File: config.mk
export PLATFORM = asap7
export DESIGN_NAME = trap_ctrl
export DESIGN_NICKNAME = d
export VERILOG_FILES = /design/src/rtl/trap_ctrl.sv
export SDC_FILE = /design/constraint.sdc
export NUM_CORES = 1
export LEC_CHECK = 0
export BUFFER_PORTS_ARGS = -buffer_cell BUFx2_ASAP7_75t_R
export CAP_MARGIN = 15
export CELL_PAD_IN_SITES_DETAIL_PLACEMENT = 1
export CELL_PAD_IN_SITES_GLOBAL_PLACEMENT = 2
export CORE_MARGIN = 1.5
export CORE_UTILIZATION = 29
export CORNER = TC
export DETAILED_ROUTE_END_ITERATION = 16
export PLACE_DENSITY_LB_ADDON = 0.1
export SLEW_MARGIN = 20
export SYNTH_ARGS = -nofsm -noshare
export SYNTH_HDL_FRONTEND = slang
export SYNTH_SLANG_ARGS = --single-unit
File: constraint.sdc
# times in ps, capacitances in fF
create_clock -name clk_i -period 419 [get_ports clk_i]
set_input_delay 62.85 -clock clk_i [delete_from_list [all_inputs] [get_ports clk_i]]
set_output_delay 62.85 -clock clk_i [all_outputs]
set_load 2 [all_outputs]
File: src/rtl/trap_ctrl.sv
// -----------------------------------------------------------------------------
// trap_ctrl -- interrupt / WFI / MRET control for a single-hart in-order core.
//
// Sequences interrupt entry, wait-for-interrupt and return-from-trap. The
// controller sits beside the EX stage: it watches the instruction in EX, the
// synchronized interrupt lines and the CSR enable bits. It freezes or flushes
// the front of the pipe and overrides the PC when a trap is taken or an MRET
// retires.
//
// Optional feature (compile-time macro):
//   TRAP_CTRL_TIMER_INT_EN  defined   -> the timer interrupt path is built
//                                        (synchronizer, pending bit, cause 7).
//                           undefined -> irq_timer_i / mie_mtie_i are ignored,
//                                        mip_mtip_o is tied to 0 and only the
//                                        external cause (32'h8000_000B) is used.
//
// Ports:
//   clk_i            core clock, rising-edge active
//   rst_i            asynchronous active-high reset
//   pc_i             address of the instruction currently in EX
//   is_wfi_i         WFI decoded in EX (one-cycle valid)
//   is_mret_i        MRET decoded in EX (one-cycle valid)
//   irq_ext_i        external interrupt line, asynchronous, level-sensitive
//   irq_timer_i      timer interrupt line, level-sensitive
//   mstatus_mie_i    global interrupt enable
//   mie_meie_i       external interrupt enable
//   mie_mtie_i       timer interrupt enable
//   mepc_in_i        current mepc, MRET return target
//   stall_o          freeze IF/ID/EX
//   flush_o          kill IF/ID/EX contents this cycle
//   redirect_o       PC override valid
//   redirect_pc_o    PC override target
//   mepc_we_o        mepc write strobe
//   mepc_wdata_o     mepc write data
//   mcause_o         cause of the last trap taken (registered)
//   trap_enter_o     one-cycle strobe: mstatus MPIE<=MIE, MIE<=0
//   mret_done_o      one-cycle strobe: mstatus MIE<=MPIE, MPIE<=1
//   mip_meip_o       synchronized external pending bit
//   mip_mtip_o       synchronized timer pending bit
// -----------------------------------------------------------------------------
module trap_ctrl (
   input  logic        clk_i,
   input  logic        rst_i,
   input  logic [31:0] pc_i,
   input  logic        is_wfi_i,
   input  logic        is_mret_i,
   input  logic        irq_ext_i,
   input  logic        irq_timer_i,
   input  logic        mstatus_mie_i,
   input  logic        mie_meie_i,
   input  logic        mie_mtie_i,
   input  logic [31:0] mepc_in_i,
   output logic        stall_o,
   output logic        flush_o,
   output logic        redirect_o,
   output logic [31:0] redirect_pc_o,
   output logic        mepc_we_o,
   output logic [31:0] mepc_wdata_o,
   output logic [31:0] mcause_o,
   output logic        trap_enter_o,
   output logic        mret_done_o,
   output logic        mip_meip_o,
   output logic        mip_mtip_o
);

   localparam logic [31:0] TrapVector  = 32'h0001_0000;
   localparam logic [31:0] CauseExt    = 32'h8000_000B;
   localparam logic [31:0] CauseTimer  = 32'h8000_0007;
   localparam logic [31:0] InstrBytes  = 32'd4;

   typedef enum logic [1:0] {
      StRun,
      StWfiWait,
      StTrap,
      StMret
   } state_e;

   state_e      state_q, state_d;
   logic [31:0] epc_q, epc_d;
   logic [31:0] mcause_q, mcause_d;

   // --------------------------------------------------------------------------
   // Interrupt synchronizers
   // --------------------------------------------------------------------------
   logic ext_meta_q, ext_sync_q;

   always_ff @(posedge clk_i or posedge rst_i) begin
      if (rst_i) begin
         ext_meta_q <= 1'b0;
         ext_sync_q <= 1'b0;
      end else begin
         ext_meta_q <= irq_ext_i;
         ext_sync_q <= ext_meta_q;
      end
   end

   logic ext_pend;
   logic tmr_pend;

   assign ext_pend   = ext_sync_q & mie_meie_i;
   assign mip_meip_o = ext_sync_q;

`ifdef TRAP_CTRL_TIMER_INT_EN
   logic tmr_meta_q, tmr_sync_q;

   always_ff @(posedge clk_i or posedge rst_i) begin
      if (rst_i) begin
         tmr_meta_q <= 1'b0;
         tmr_sync_q <= 1'b0;
      end else begin
         tmr_meta_q <= irq_timer_i;
         tmr_sync_q <= tmr_meta_q;
      end
   end

   assign tmr_pend   = tmr_sync_q & mie_mtie_i;
   assign mip_mtip_o = tmr_sync_q;
`else
   // Timer path not built: inputs kept on the port list but deliberately unused.
   logic unused_timer;
   assign unused_timer = irq_timer_i ^ mie_mtie_i;
   assign tmr_pend     = 1'b0;
   assign mip_mtip_o   = 1'b0;
`endif

   // --------------------------------------------------------------------------
   // Trap decision
   // --------------------------------------------------------------------------
   logic        wake;
   logic        take;
   logic [31:0] trap_cause;

   // wake ignores the global enable so WFI can resume with interrupts masked.
   assign wake       = ext_pend | tmr_pend;
   assign take       = mstatus_mie_i & wake;
   // External interrupt has priority when both are pending.
   assign trap_cause = ext_pend ? CauseExt : CauseTimer;

   // --------------------------------------------------------------------------
   // State register
   // --------------------------------------------------------------------------
   always_ff @(posedge clk_i or posedge rst_i) begin
      if (rst_i) begin
         state_q  <= StRun;
         epc_q    <= 32'h0;
         mcause_q <= 32'h0;
      end else begin
         state_q  <= state_d;
         epc_q    <= epc_d;
         mcause_q <= mcause_d;
      end
   end

   // --------------------------------------------------------------------------
   // Next state
   // --------------------------------------------------------------------------
   always_comb begin
      state_d  = state_q;
      epc_d    = epc_q;
      mcause_d = mcause_q;
      case (state_q)
         StRun: begin
            // A pending interrupt beats MRET/WFI in EX; that instruction is
            // flushed and re-executed after the handler returns.
            if (take) begin
               state_d  = StTrap;
               epc_d    = pc_i;
               mcause_d = trap_cause;
            end else if (is_mret_i) begin
               state_d = StMret;
            end else if (is_wfi_i) begin
               state_d = StWfiWait;
               epc_d   = pc_i + InstrBytes;  // resume after the WFI, wraps mod 2^32
            end
         end
         StWfiWait: begin
            if (wake) begin
               if (mstatus_mie_i) begin
                  state_d  = StTrap;
                  mcause_d = trap_cause;
               end else begin
                  state_d = StRun;
               end
            end
         end
         StTrap:  state_d = StRun;
         StMret:  state_d = StRun;
         default: state_d = StRun;
      endcase
   end

   // --------------------------------------------------------------------------
   // Outputs: pure decodes of the current state
   // --------------------------------------------------------------------------
   always_comb begin
      stall_o       = 1'b0;
      flush_o       = 1'b0;
      redirect_o    = 1'b0;
      redirect_pc_o = 32'h0;
      mepc_we_o     = 1'b0;
      trap_enter_o  = 1'b0;
      mret_done_o   = 1'b0;
      case (state_q)
         StWfiWait: begin
            stall_o = 1'b1;
         end
         StTrap: begin
            flush_o       = 1'b1;
            redirect_o    = 1'b1;
            redirect_pc_o = TrapVector;
            mepc_we_o     = 1'b1;
            trap_enter_o  = 1'b1;
         end
         StMret: begin
            flush_o       = 1'b1;
            redirect_o    = 1'b1;
            redirect_pc_o = mepc_in_i;
            mret_done_o   = 1'b1;
         end
         default: ;
      endcase
   end

   assign mepc_wdata_o = epc_q;
   assign mcause_o     = mcause_q;

endmodule

==> metrics.cfg, run 1 <==
[outcome]
status = completed

[routing]
drc = 0
first_pass_iters = 2
drt_iter0_drc = 49
vias = 3195
ant_nets = 0
avgViaCountPerCell = 5.49
wirelength_mm = 1.15
wl_per_cell_microns = 1.97

[cells_and_area]
fill_cells = 955
final_common_cell = BUFx2
final_nets = 568
layout_common_cells = BUFx2 (149), INVx1 (42), AND2x2 (40)
insertedDiodeCount = 0
drive_above_1_share_pct = 50.0
fin_area_sq_um = 54.4
area_growth_pct = 33.4

[hold_path]
hold_end = ext_meta_q$_DFF_PP0_
min_from = irq_ext_i
whs_path_depth = 2
hold_path.class = primary input to flop

[pwr]
vdd_ir_drop_max_mv = 2.38
p_comb_share_pct = 45.5
p_per_area_nw_per_um2 = 8850
swShare_pct = 35.2
clkPwrFrac_pct = 15.2
power.switching_w = 0.000170
power.internal_w = 0.000312
power_frac_seq_pct = 39.4
cellLeakagePower_nw = 40.3
power_w = 0.000482

[clocking]
path_clk_slew_ps = 23
cts_root_buffer = BUFx4
cts_tree = built
clk_latency_ps = 56
cts_made_buffers = 5
h-tree-depth = 2
clockBufferDepth = 2
clock_sinks = 39

[timing]
max_slew.worst_pin.slew_ps = 122
fin_tns_setup_ps = 0
min_period_ps = 333
finClkSkew_ps = 2.75
max-slew-margin-rel_pct = 61.9
rsz0062_at_grt = false
slew_violations = 0
fmaxAchievable_mhz = 3010
hold_violations = 0
setup_viol = 0
period_share_pct = 79.4

[place]
place_area_sq_um = 53.5
gp_congestion = 0.549
hpwl_microns = 951
port_buffers = 146

[yosys]
synth.distinct_cells = 28
avgSynthCellArea_sq_um = 0.128
ys_seq_elements = 39
synthesis.area_sq_um = 40.8
syn_inst = 318
ys_seq_area_share_pct = 36.2
synth.yosys.warnings = 1

[floorplan]
num_rows = 43
dieArea_sq_um = 221
die_h_microns = 14.9
core_area_sq_um = 137
initial_core_util_pct = 29.7
die_w_microns = 14.9
io-pin-count = 177

[setup_path]
critPathRequiredTime_ps = 356
crit_type = flop to primary output
critPathLaunchType = flop
crit_arrival_ps = 270
critPathMaxFanout = 32
ff2ff_path_depth = 5
r2r-end = mepc_wdata_o[24]$_DFFE_PP0P_
cp-end-kind = primary output
r2r_start = mip_meip_o$_DFF_PP0_
ff2ff_setup_slack_ps = 142

[global_route]
grt_max_degree = 47
grt_pass1_wl_mm = 1.76
grt_usage_pct = 6.29
gr-total-overflow = 0
grt_pass1_vias = 3284

[flow_run]
maxCapViolations = 0

## logic make-up (layout without fill, tap and decap cells)
group | after synthesis | in the layout | share of synthesized area, %
simple gates | 117 | 117 | 27.0
buf+inv | 89 | 202 | 13.8
compound gates | 44 | 44 | 11.4
flops | 39 | 39 | 36.2
xor+xnor | 27 | 27 | 11.4
other cells | 2 | 67 | 0.214
## worst max-delay path: stages, from the launching register on
cell         delay, ps
DFFASRHQNx1         88
NOR2x1              17
BUFx3               43
AND2x2              33
BUFx2               21
## how the worst max path moves through the flow
stage | from | endpoint | slack (ps) | depth (start not counted)
global route | state_q[1]$_DFFE_PP0P_ | redirect_pc_o[30] | 76 | 4
finish | state_q[1]$_DFFE_PP0P_ | redirect_pc_o[25] | 86 | 4
global placement | pc_i[2] | mepc_wdata_o[22]$_DFFE_PP0P_ | 96 | 6
CTS | state_q[1]$_DFFE_PP0P_ | redirect_pc_o[30] | 88 | 4
floorplan | mstatus_mie_i | mepc_wdata_o[22]$_DFFE_PP0P_ | 163 | 7
detailed placement | pc_i[2] | mepc_wdata_o[17]$_DFFE_PP0P_ | 96 | 6
## per-layer routing
metal  track usage, %  vias up  routed length, microns
M7                  0        -                       0
M6                  0        0                       0
M5               4.60        0                     128
M4               2.62      121                      89
M3               11.3      216                     499
M2               12.7     1616                     427
M1                  -     1242                       -
## Yosys cell counts
library cell / number / area, sq um
BUFx4f: 3 / 0.350
NOR2x1: 3 / 0.262
TIELOx1: 1 / 0.0437
OR3x1: 1 / 0.0875
BUFx2: 38 / 2.77
TIEHIx1: 1 / 0.0437
AND2x2: 40 / 3.50
AO21x1: 4 / 0.350
INVx2: 1 / 0.0583
INVx1: 42 / 1.84
AOI21x1: 4 / 0.467
XNOR2x2: 3 / 0.481
BUFx3: 2 / 0.175
XOR2x2: 3 / 0.481
NAND3x1: 1 / 0.160
OA33x2: 1 / 0.146
AND4x2: 1 / 0.117
AND5x2: 1 / 0.292
BUFx6f: 3 / 0.437
OA31x2: 1 / 0.219
AND3x2: 3 / 0.306
XOR2x1: 21 / 3.67
OA21x2: 34 / 3.47
AND4x1: 17 / 1.74
AND3x1: 9 / 0.787
AND5x1: 7 / 0.816
DFFASRHQNx1: 39 / 14.8
NAND2x1: 34 / 2.97
## power by group through the flow
stage	registers [W]	logic (W)	clock network (W)
finish	0.000190	0.000219	0.0000732
global route	0.000193	0.000233	0.0000800
CTS	0.000190	0.000223	0.0000765
detailed placement	0.000193	0.000222	0
global placement	0.000193	0.000221	0
floorplan	0.000189	0.000152	0
## state kept, by name (all words and copies together), names as in the netlist
signal	cells
mip_meip_o	1
mcause_o	3
mepc_wdata_o	32
state_q	2
ext_meta_q	1
## metrics by stage
step                hold slack, ps  setup WS, ps  std cells  utilization [%]
floorplan                     46.6           163        383                -
global placement              47.5          96.2        573             39.0
detailed placement            48.2          95.8        573             39.0
CTS                           1.82          87.7        581             39.6
global route                  17.6          75.9        582             39.7
finish                        22.5          86.4        582             39.7
## repair_timing
item,in CTS,in global routing
setup endpoints to repair,0,0
hold endpoints to repair,0,1
setup buffers,0,0
resized for setup,0,0
hold buffers,0,1
## area by class of cell
type / instances / area [sq um] / share of cell area [%]
timing repair buffer: 151 / 11.1 / 20.4
sequential: 39 / 14.8 / 27.2
inverter: 43 / 1.90 / 3.48
clock buffer: 8 / 0.860 / 1.58
multi-input combinational: 188 / 20.3 / 37.4
tie: 67 / 2.93 / 5.38
tap: 86 / 2.51 / 4.61
No activity file was read; power rests on OpenSTA's default activity.
==> run 2, diff against run 1 <==
Settings changed: CORE_UTILIZATION 29 to 24.
Clock period 419 ps to 280 ps, I/O delays scaled along.
==> run 2 against run 1 <==
- combinational power grew 55%
- worst setup slack got worse by 75 ps
- wire length grew 5.9%
- power up 52%
- non-clock buffer count up 15
- critical path depth unchanged
- first-iteration DRC count is 41% higher
- sequential share of layout area shrank 0.88 points
- final area rose by 3.3%
- die area grew 16%
- clock skew rose by 0.31 ps
- register-to-register slack worse by 110 ps
- critical path type unchanged
==> metrics.cfg, run 2 (synthesized netlist as in run 1, its figures left out) <==
[timing]
fmaxAchievable_mhz = 3730
min_period_ps = 268
period_share_pct = 95.8
fin_tns_setup_ps = 0
slew_violations = 0
hold_violations = 0
rsz0062_at_grt = true
finClkSkew_ps = 3.06
max-slew-margin-rel_pct = 60.9
fin_hold_ws_ps = 14.1
max_slew.worst_pin.slew_ps = 125
setup_viol = 0

[routing]
m4_length_microns = 88
wl_m2_microns = 452
wl_per_cell_microns = 2.00
wirelength_mm = 1.21
drc = 0
drt_iter0_drc = 69
ant_nets = 0
avgViaCountPerCell = 5.56
vias = 3361
first_pass_iters = 4
dr_wl_m3_microns = 534

[floorplan]
initial_core_util_pct = 24.7
num_rows = 47
io-pin-count = 177
die_w_microns = 16.0
die_h_microns = 16.0
core_area_sq_um = 165
dieArea_sq_um = 257

[flow_run]
maxCapViolations = 0

[global_route]
gr-total-overflow = 0
grt_max_degree = 47
grt_pass1_vias = 3422
grt_pass1_wl_mm = 1.86
grt_usage_pct = 5.70

[clocking]
clk_latency_ps = 57
clock_sinks = 39
cts_made_buffers = 5
h-tree-depth = 2
cts_root_buffer = BUFx4
cts_tree = built
clockBufferDepth = 2
path_clk_slew_ps = 23

[pwr]
swShare_pct = 35.2
power_frac_seq_pct = 38.6
clkPwrFrac_pct = 15.0
vdd_ir_drop_max_mv = 2.47
p_per_area_nw_per_um2 = 13000
cellLeakagePower_nw = 43.2
power.internal_w = 0.000474
p_comb_share_pct = 46.4
power.switching_w = 0.000257

[setup_path]
cp-end-kind = primary output
critPathRequiredTime_ps = 238
critPathMaxFanout = 16
crit_type = flop to primary output
crit_chain = NOR2x1, BUFx6f, AND2x2, BUFx2
worst_path_max_delay_cell = DFFASRHQNx1
critPathLaunchType = flop
crit_arrival_ps = 226
cpPeakStageDelay_ps = 70

[place]
port_buffers = 146
placed_cells_incl_taps = 590
hpwl_microns = 999
gp_congestion = 0.538

[cells_and_area]
layout_common_cells = BUFx2 (151), INVx1 (41), AND2x2 (40)
drive_above_1_share_pct = 51.7
area_growth_pct = 37.8
insertedDiodeCount = 0
layout.cells.non_filler = 605
final_common_cell = BUFx2
final_nets = 583
largest_reg_flops = 32
fill_cells = 1060

[outcome]
status = completed

[hold_path]
hold_path.class = primary input to flop

run 2: metrics by stage:
| step | instance area (sq um) | util [%] | setup slack (ps) | total power, W |
|---|---|---|---|---|
| detailed placement | 54.7 | 33.1 | 9.26 | 0.000626 |
| global route | 56.3 | 34.1 | -0.930 | 0.000767 |
| global placement | 54.7 | 33.1 | 9.93 | 0.000625 |
| finish | 56.3 | 34.1 | 11.8 | 0.000731 |
| floorplan | 43.7 | - | 26.7 | 0.000511 |
| CTS | 55.9 | 33.9 | 2.76 | 0.000741 |
run 2: layout make-up:
type                            count  area (sq um)  share of cell area [%]
Clock buffer                        8         0.860                    1.53
Inverter                           43          1.91                    3.39
Multi-Input combinational cell    188          20.3                    36.1
Sequential cell                    39          14.8                    26.3
Tap cell                           94          2.74                    4.87
Tie cell                           67          2.93                    5.21
Timing Repair Buffer              166          12.7                    22.6
run 2: worst max-delay path, delay by kind of cell, from the launching register on:
family                 cells  cell delay [ps]
DFF                        1               70
and+or+nand+nor            2               48
buffers and inverters      2               48
run 2: final timing paths:
kind                                                end                    from  slack, ps  cells past startpoint
setup / recovery                      redirect_pc_o[30]  state_q[1]$_DFFE_PP0P_         12                      4
hold / removal             mepc_wdata_o[31]$_DFFE_PP0P_                pc_i[31]         14                      3
setup reg to reg           mepc_wdata_o[22]$_DFFE_PP0P_    mip_meip_o$_DFF_PP0_         28                      5
hold reg to reg                    mip_meip_o$_DFF_PP0_    ext_meta_q$_DFF_PP0_         44                      1
max in group asynchronous  mepc_wdata_o[13]$_DFFE_PP0P_                   rst_i        224                      3
min in group asynchronous       mcause_o[2]$_DFFE_PP0P_                   rst_i         25                      3
run 2: what timing repair did:
item                                    in CTS  in global routing
hold buffers                                 2                  2
gates cloned                                 0                  1
hold endpoints to repair                     1                  2
endpoints found under the setup margin      32                 34
resized for setup                            2                  6
setup buffers                                2                  0
pin swaps                                    0                  1
run 2: routing by layer:
| metal | vias up | share of wire [%] | global-route usage (%) |
|---|---|---|---|
| M7 | - | 0 | 0 |
| M6 | 0 | 0 | 0 |
| M5 | 0 | 11 | 3.97 |
| M4 | 121 | 7.3 | 2.58 |
| M3 | 199 | 44 | 10.3 |
| M2 | 1771 | 37 | 11.4 |
| M1 | 1270 | - | - |
run 2: power by group through the flow:
stage	logic, W	registers, W	clock network (W)
final	0.000339	0.000282	0.000109
after global routing	0.000361	0.000286	0.000120
after CTS	0.000344	0.000283	0.000114
after detailed placement	0.000337	0.000290	0
after global placement	0.000336	0.000289	0
after floorplan	0.000228	0.000283	0
==> run 3, diff against run 2 <==
Settings changed: ABC_AREA set to 1, CORE_UTILIZATION 24 to 25.
==> run 3 against run 2 <==
- the flow now finishes with violations (negative setup slack)
- core utilization up 1.1 points
- sequential power grew 5%
- register-to-register slack worse by 15 ps
- area after synthesis increased by 17%
- non-clock buffer count is 1 lower
- sequential cell count unchanged
- maximum frequency fell by 4.5%
- wire length rose by 13%
- largest cell class unchanged
==> metrics.cfg, run 3 <==
[routing]
drc = 0
vias = 3749
m4_length_microns = 97
ant_nets = 0
wl_per_cell_microns = 1.98
drt_iter0_drc = 50
wirelength_mm = 1.37
avgViaCountPerCell = 5.41
first_pass_iters = 2
dr_wl_m3_microns = 614
wl_m2_microns = 553

[yosys]
ys_seq_elements = 39
avgSynthCellArea_sq_um = 0.120
synth.most_common_cell = INVx1
synth.yosys.warnings = 1
synth_top_area_share_pct = 31.1
synthArstFlopShare_pct = 100
ys_seq_area_share_pct = 31.1
yosysTopAreaCell = DFFASRHQNx1
synthesis.area_sq_um = 47.6
syn_inst = 397
synth_ff_type = DFFASRHQNx1
synth.distinct_cells = 33
synthTopCellsByCount = INVx1 (66), NAND2x1 (49), AND2x2 (43)
synth_area_leaders = DFFASRHQNx1 (31%), NAND2x1 (9.0%), AND2x2 (7.9%), NOR2x1 (6.8%), INVx1 (6.1%)

[pwr]
p_per_area_nw_per_um2 = 14400
power.switching_w = 0.000385
clkPwrFrac_pct = 11.2
swShare_pct = 40.9
power.internal_w = 0.000556
p_comb_share_pct = 57.4
cellLeakagePower_nw = 52.7
power_w = 0.000941
vdd_ir_drop_max_mv = 3.73
power_frac_seq_pct = 31.4

[cells_and_area]
final_core_util_pct = 35.2
drive_above_1_share_pct = 43.2
insertedDiodeCount = 0
final_common_cell = BUFx2
final_nets = 665
largest_reg_flops = 32
area_growth_pct = 37.4
layout_common_cells = BUFx2 (119), INVx1 (64), NAND2x1 (49)

[setup_path]
critPathRequiredTime_ps = 238
critPathMaxFanout = 8
cp-end-kind = primary output
critPathLaunchType = flop
crit_type = flop to primary output
crit_arrival_ps = 239
ff2ff_setup_slack_ps = 13

[global_route]
grtUsagem2_pct = 12.5
grt_pass1_wl_mm = 2.09
gr-total-overflow = 0
use_m3_pct = 11.3
grt_usage_pct = 5.89
use_m4_pct = 2.35
grt_pass1_vias = 3819
busiest_layer = M2
grt_max_degree = 40

[timing]
setup_viol = 1
rsz0062_at_grt = true
slew_violations = 0
max_slew.worst_pin.slew_ps = 184
period_share_pct = 100
min_period_ps = 281
finClkSkew_ps = 4.39
hold_violations = 0
fmaxAchievable_mhz = 3560
max-slew-margin-rel_pct = 42.6
fin_tns_setup_ps = -0.945
setup_ws_ps = -0.945

[clocking]
h-tree-depth = 2
clock_sinks = 39
path_clk_slew_ps = 28
cts_root_buffer = BUFx4
cts_tree = built
clockBufferDepth = 2
clk_latency_ps = 60
cts_made_buffers = 5

[place]
port_buffers = 146
gp_congestion = 0.540
hpwl_mm = 1.14

[floorplan]
die_w_microns = 16.8
io-pin-count = 177
num_rows = 50
initial_core_util_pct = 25.6
die_h_microns = 16.8
core_area_sq_um = 186
dieArea_sq_um = 282

[outcome]
status = finished, violations left
violations = negative setup slack

[hold_path]
hold_path.class = primary input to flop

[flow_run]
maxCapViolations = 0

-- run 3: changes by cell type after synthesis, sizes merged, moves of 17 or more --
cell	delta
AO21	+18
OAI21	+18
OA21	-28
NOR2	+37
INV	+27
AND4	-17
NAND2	+17
-- run 3: logic make-up (layout without fill, tap and decap cells) --
kind of cell    count (synthesis)  in the layout  share of synthesized area (%)
compound gates                 58             58                           12.7
xor+xnor                       16             16                           5.42
buf+inv                       112            243                           14.6
flops                          39             39                           31.1
other cells                     2             67                          0.184
simple gates                  170            170                           36.0
-- run 3: power groups by stage --
stage	clock network (W)	logic [W]	registers, W
6_report	0.000105	0.000540	0.000295
5_1_grt	0.000114	0.000573	0.000300
4_1_cts	0.000109	0.000519	0.000296
3_5_place_dp	0	0.000493	0.000302
3_3_place_gp	0	0.000491	0.000302
2_1_floorplan	0	0.000351	0.000298
-- run 3: final cells by class --
cell class | count | area (sq um)
well taps | 100 | 2.92
multi-input cells | 244 | 26.2
inverters | 70 | 3.22
tie cells | 67 | 2.93
clock inverters | 3 | 0.481
fillers | 1203 | 120
clock buffers | 5 | 0.510
flip-flops and latches | 39 | 14.8
repair buffers | 165 | 14.3
-- run 3: metrics by stage --
stage	std cells	worst slack [ps]	area (sq um)	hold WS, ps
after global routing	693	-16.5	65.4	2.92
after detailed placement	674	4.67	61.0	47.5
after floorplan	462	27.9	50.4	31.6
after CTS	691	-7.60	63.1	5.76
after global placement	674	5.97	61.0	47.3
final	693	-0.945	65.4	7.90
-- run 3: worst max-delay path, cell delays in order, from the launching register on --
cell and delay (ps):
DFFASRHQNx1 65, BUFx3 28, NOR2x2 19, BUFx6f 25, AND2x2 21, BUFx3 19
-- run 3: timing repair --
action,CTS,global route
hold buffers,4,0
pin swaps,0,6
setup buffers,2,2
endpoints found under the hold margin,3,0
resized for setup,26,50
gates cloned,3,0
setup endpoints to repair,34,40
-- run 3: final timing paths --
kind                            cells past startpoint                   start                            to
worst min register to register                      1    ext_meta_q$_DFF_PP0_          mip_meip_o$_DFF_PP0_
min in group asynchronous                           2                   rst_i   mepc_wdata_o[3]$_DFFE_PP0P_
max in group asynchronous                           2                   rst_i  mepc_wdata_o[19]$_DFFE_PP0P_
worst max-delay path                                5  state_q[1]$_DFFE_PP0P_             redirect_pc_o[24]
worst max register to register                      7  state_q[0]$_DFFE_PP0P_   mepc_wdata_o[9]$_DFFE_PP0P_
worst min-delay path                                3                pc_i[21]  mepc_wdata_o[21]$_DFFE_PP0P_
-- run 3: metal layers --
layer,part of all wire [%],vias to the layer above
M1,-,1492
M2,40,1924
M3,45,220
M4,7.1,113
M5,7.9,0
M6,0,0
M7,0,-
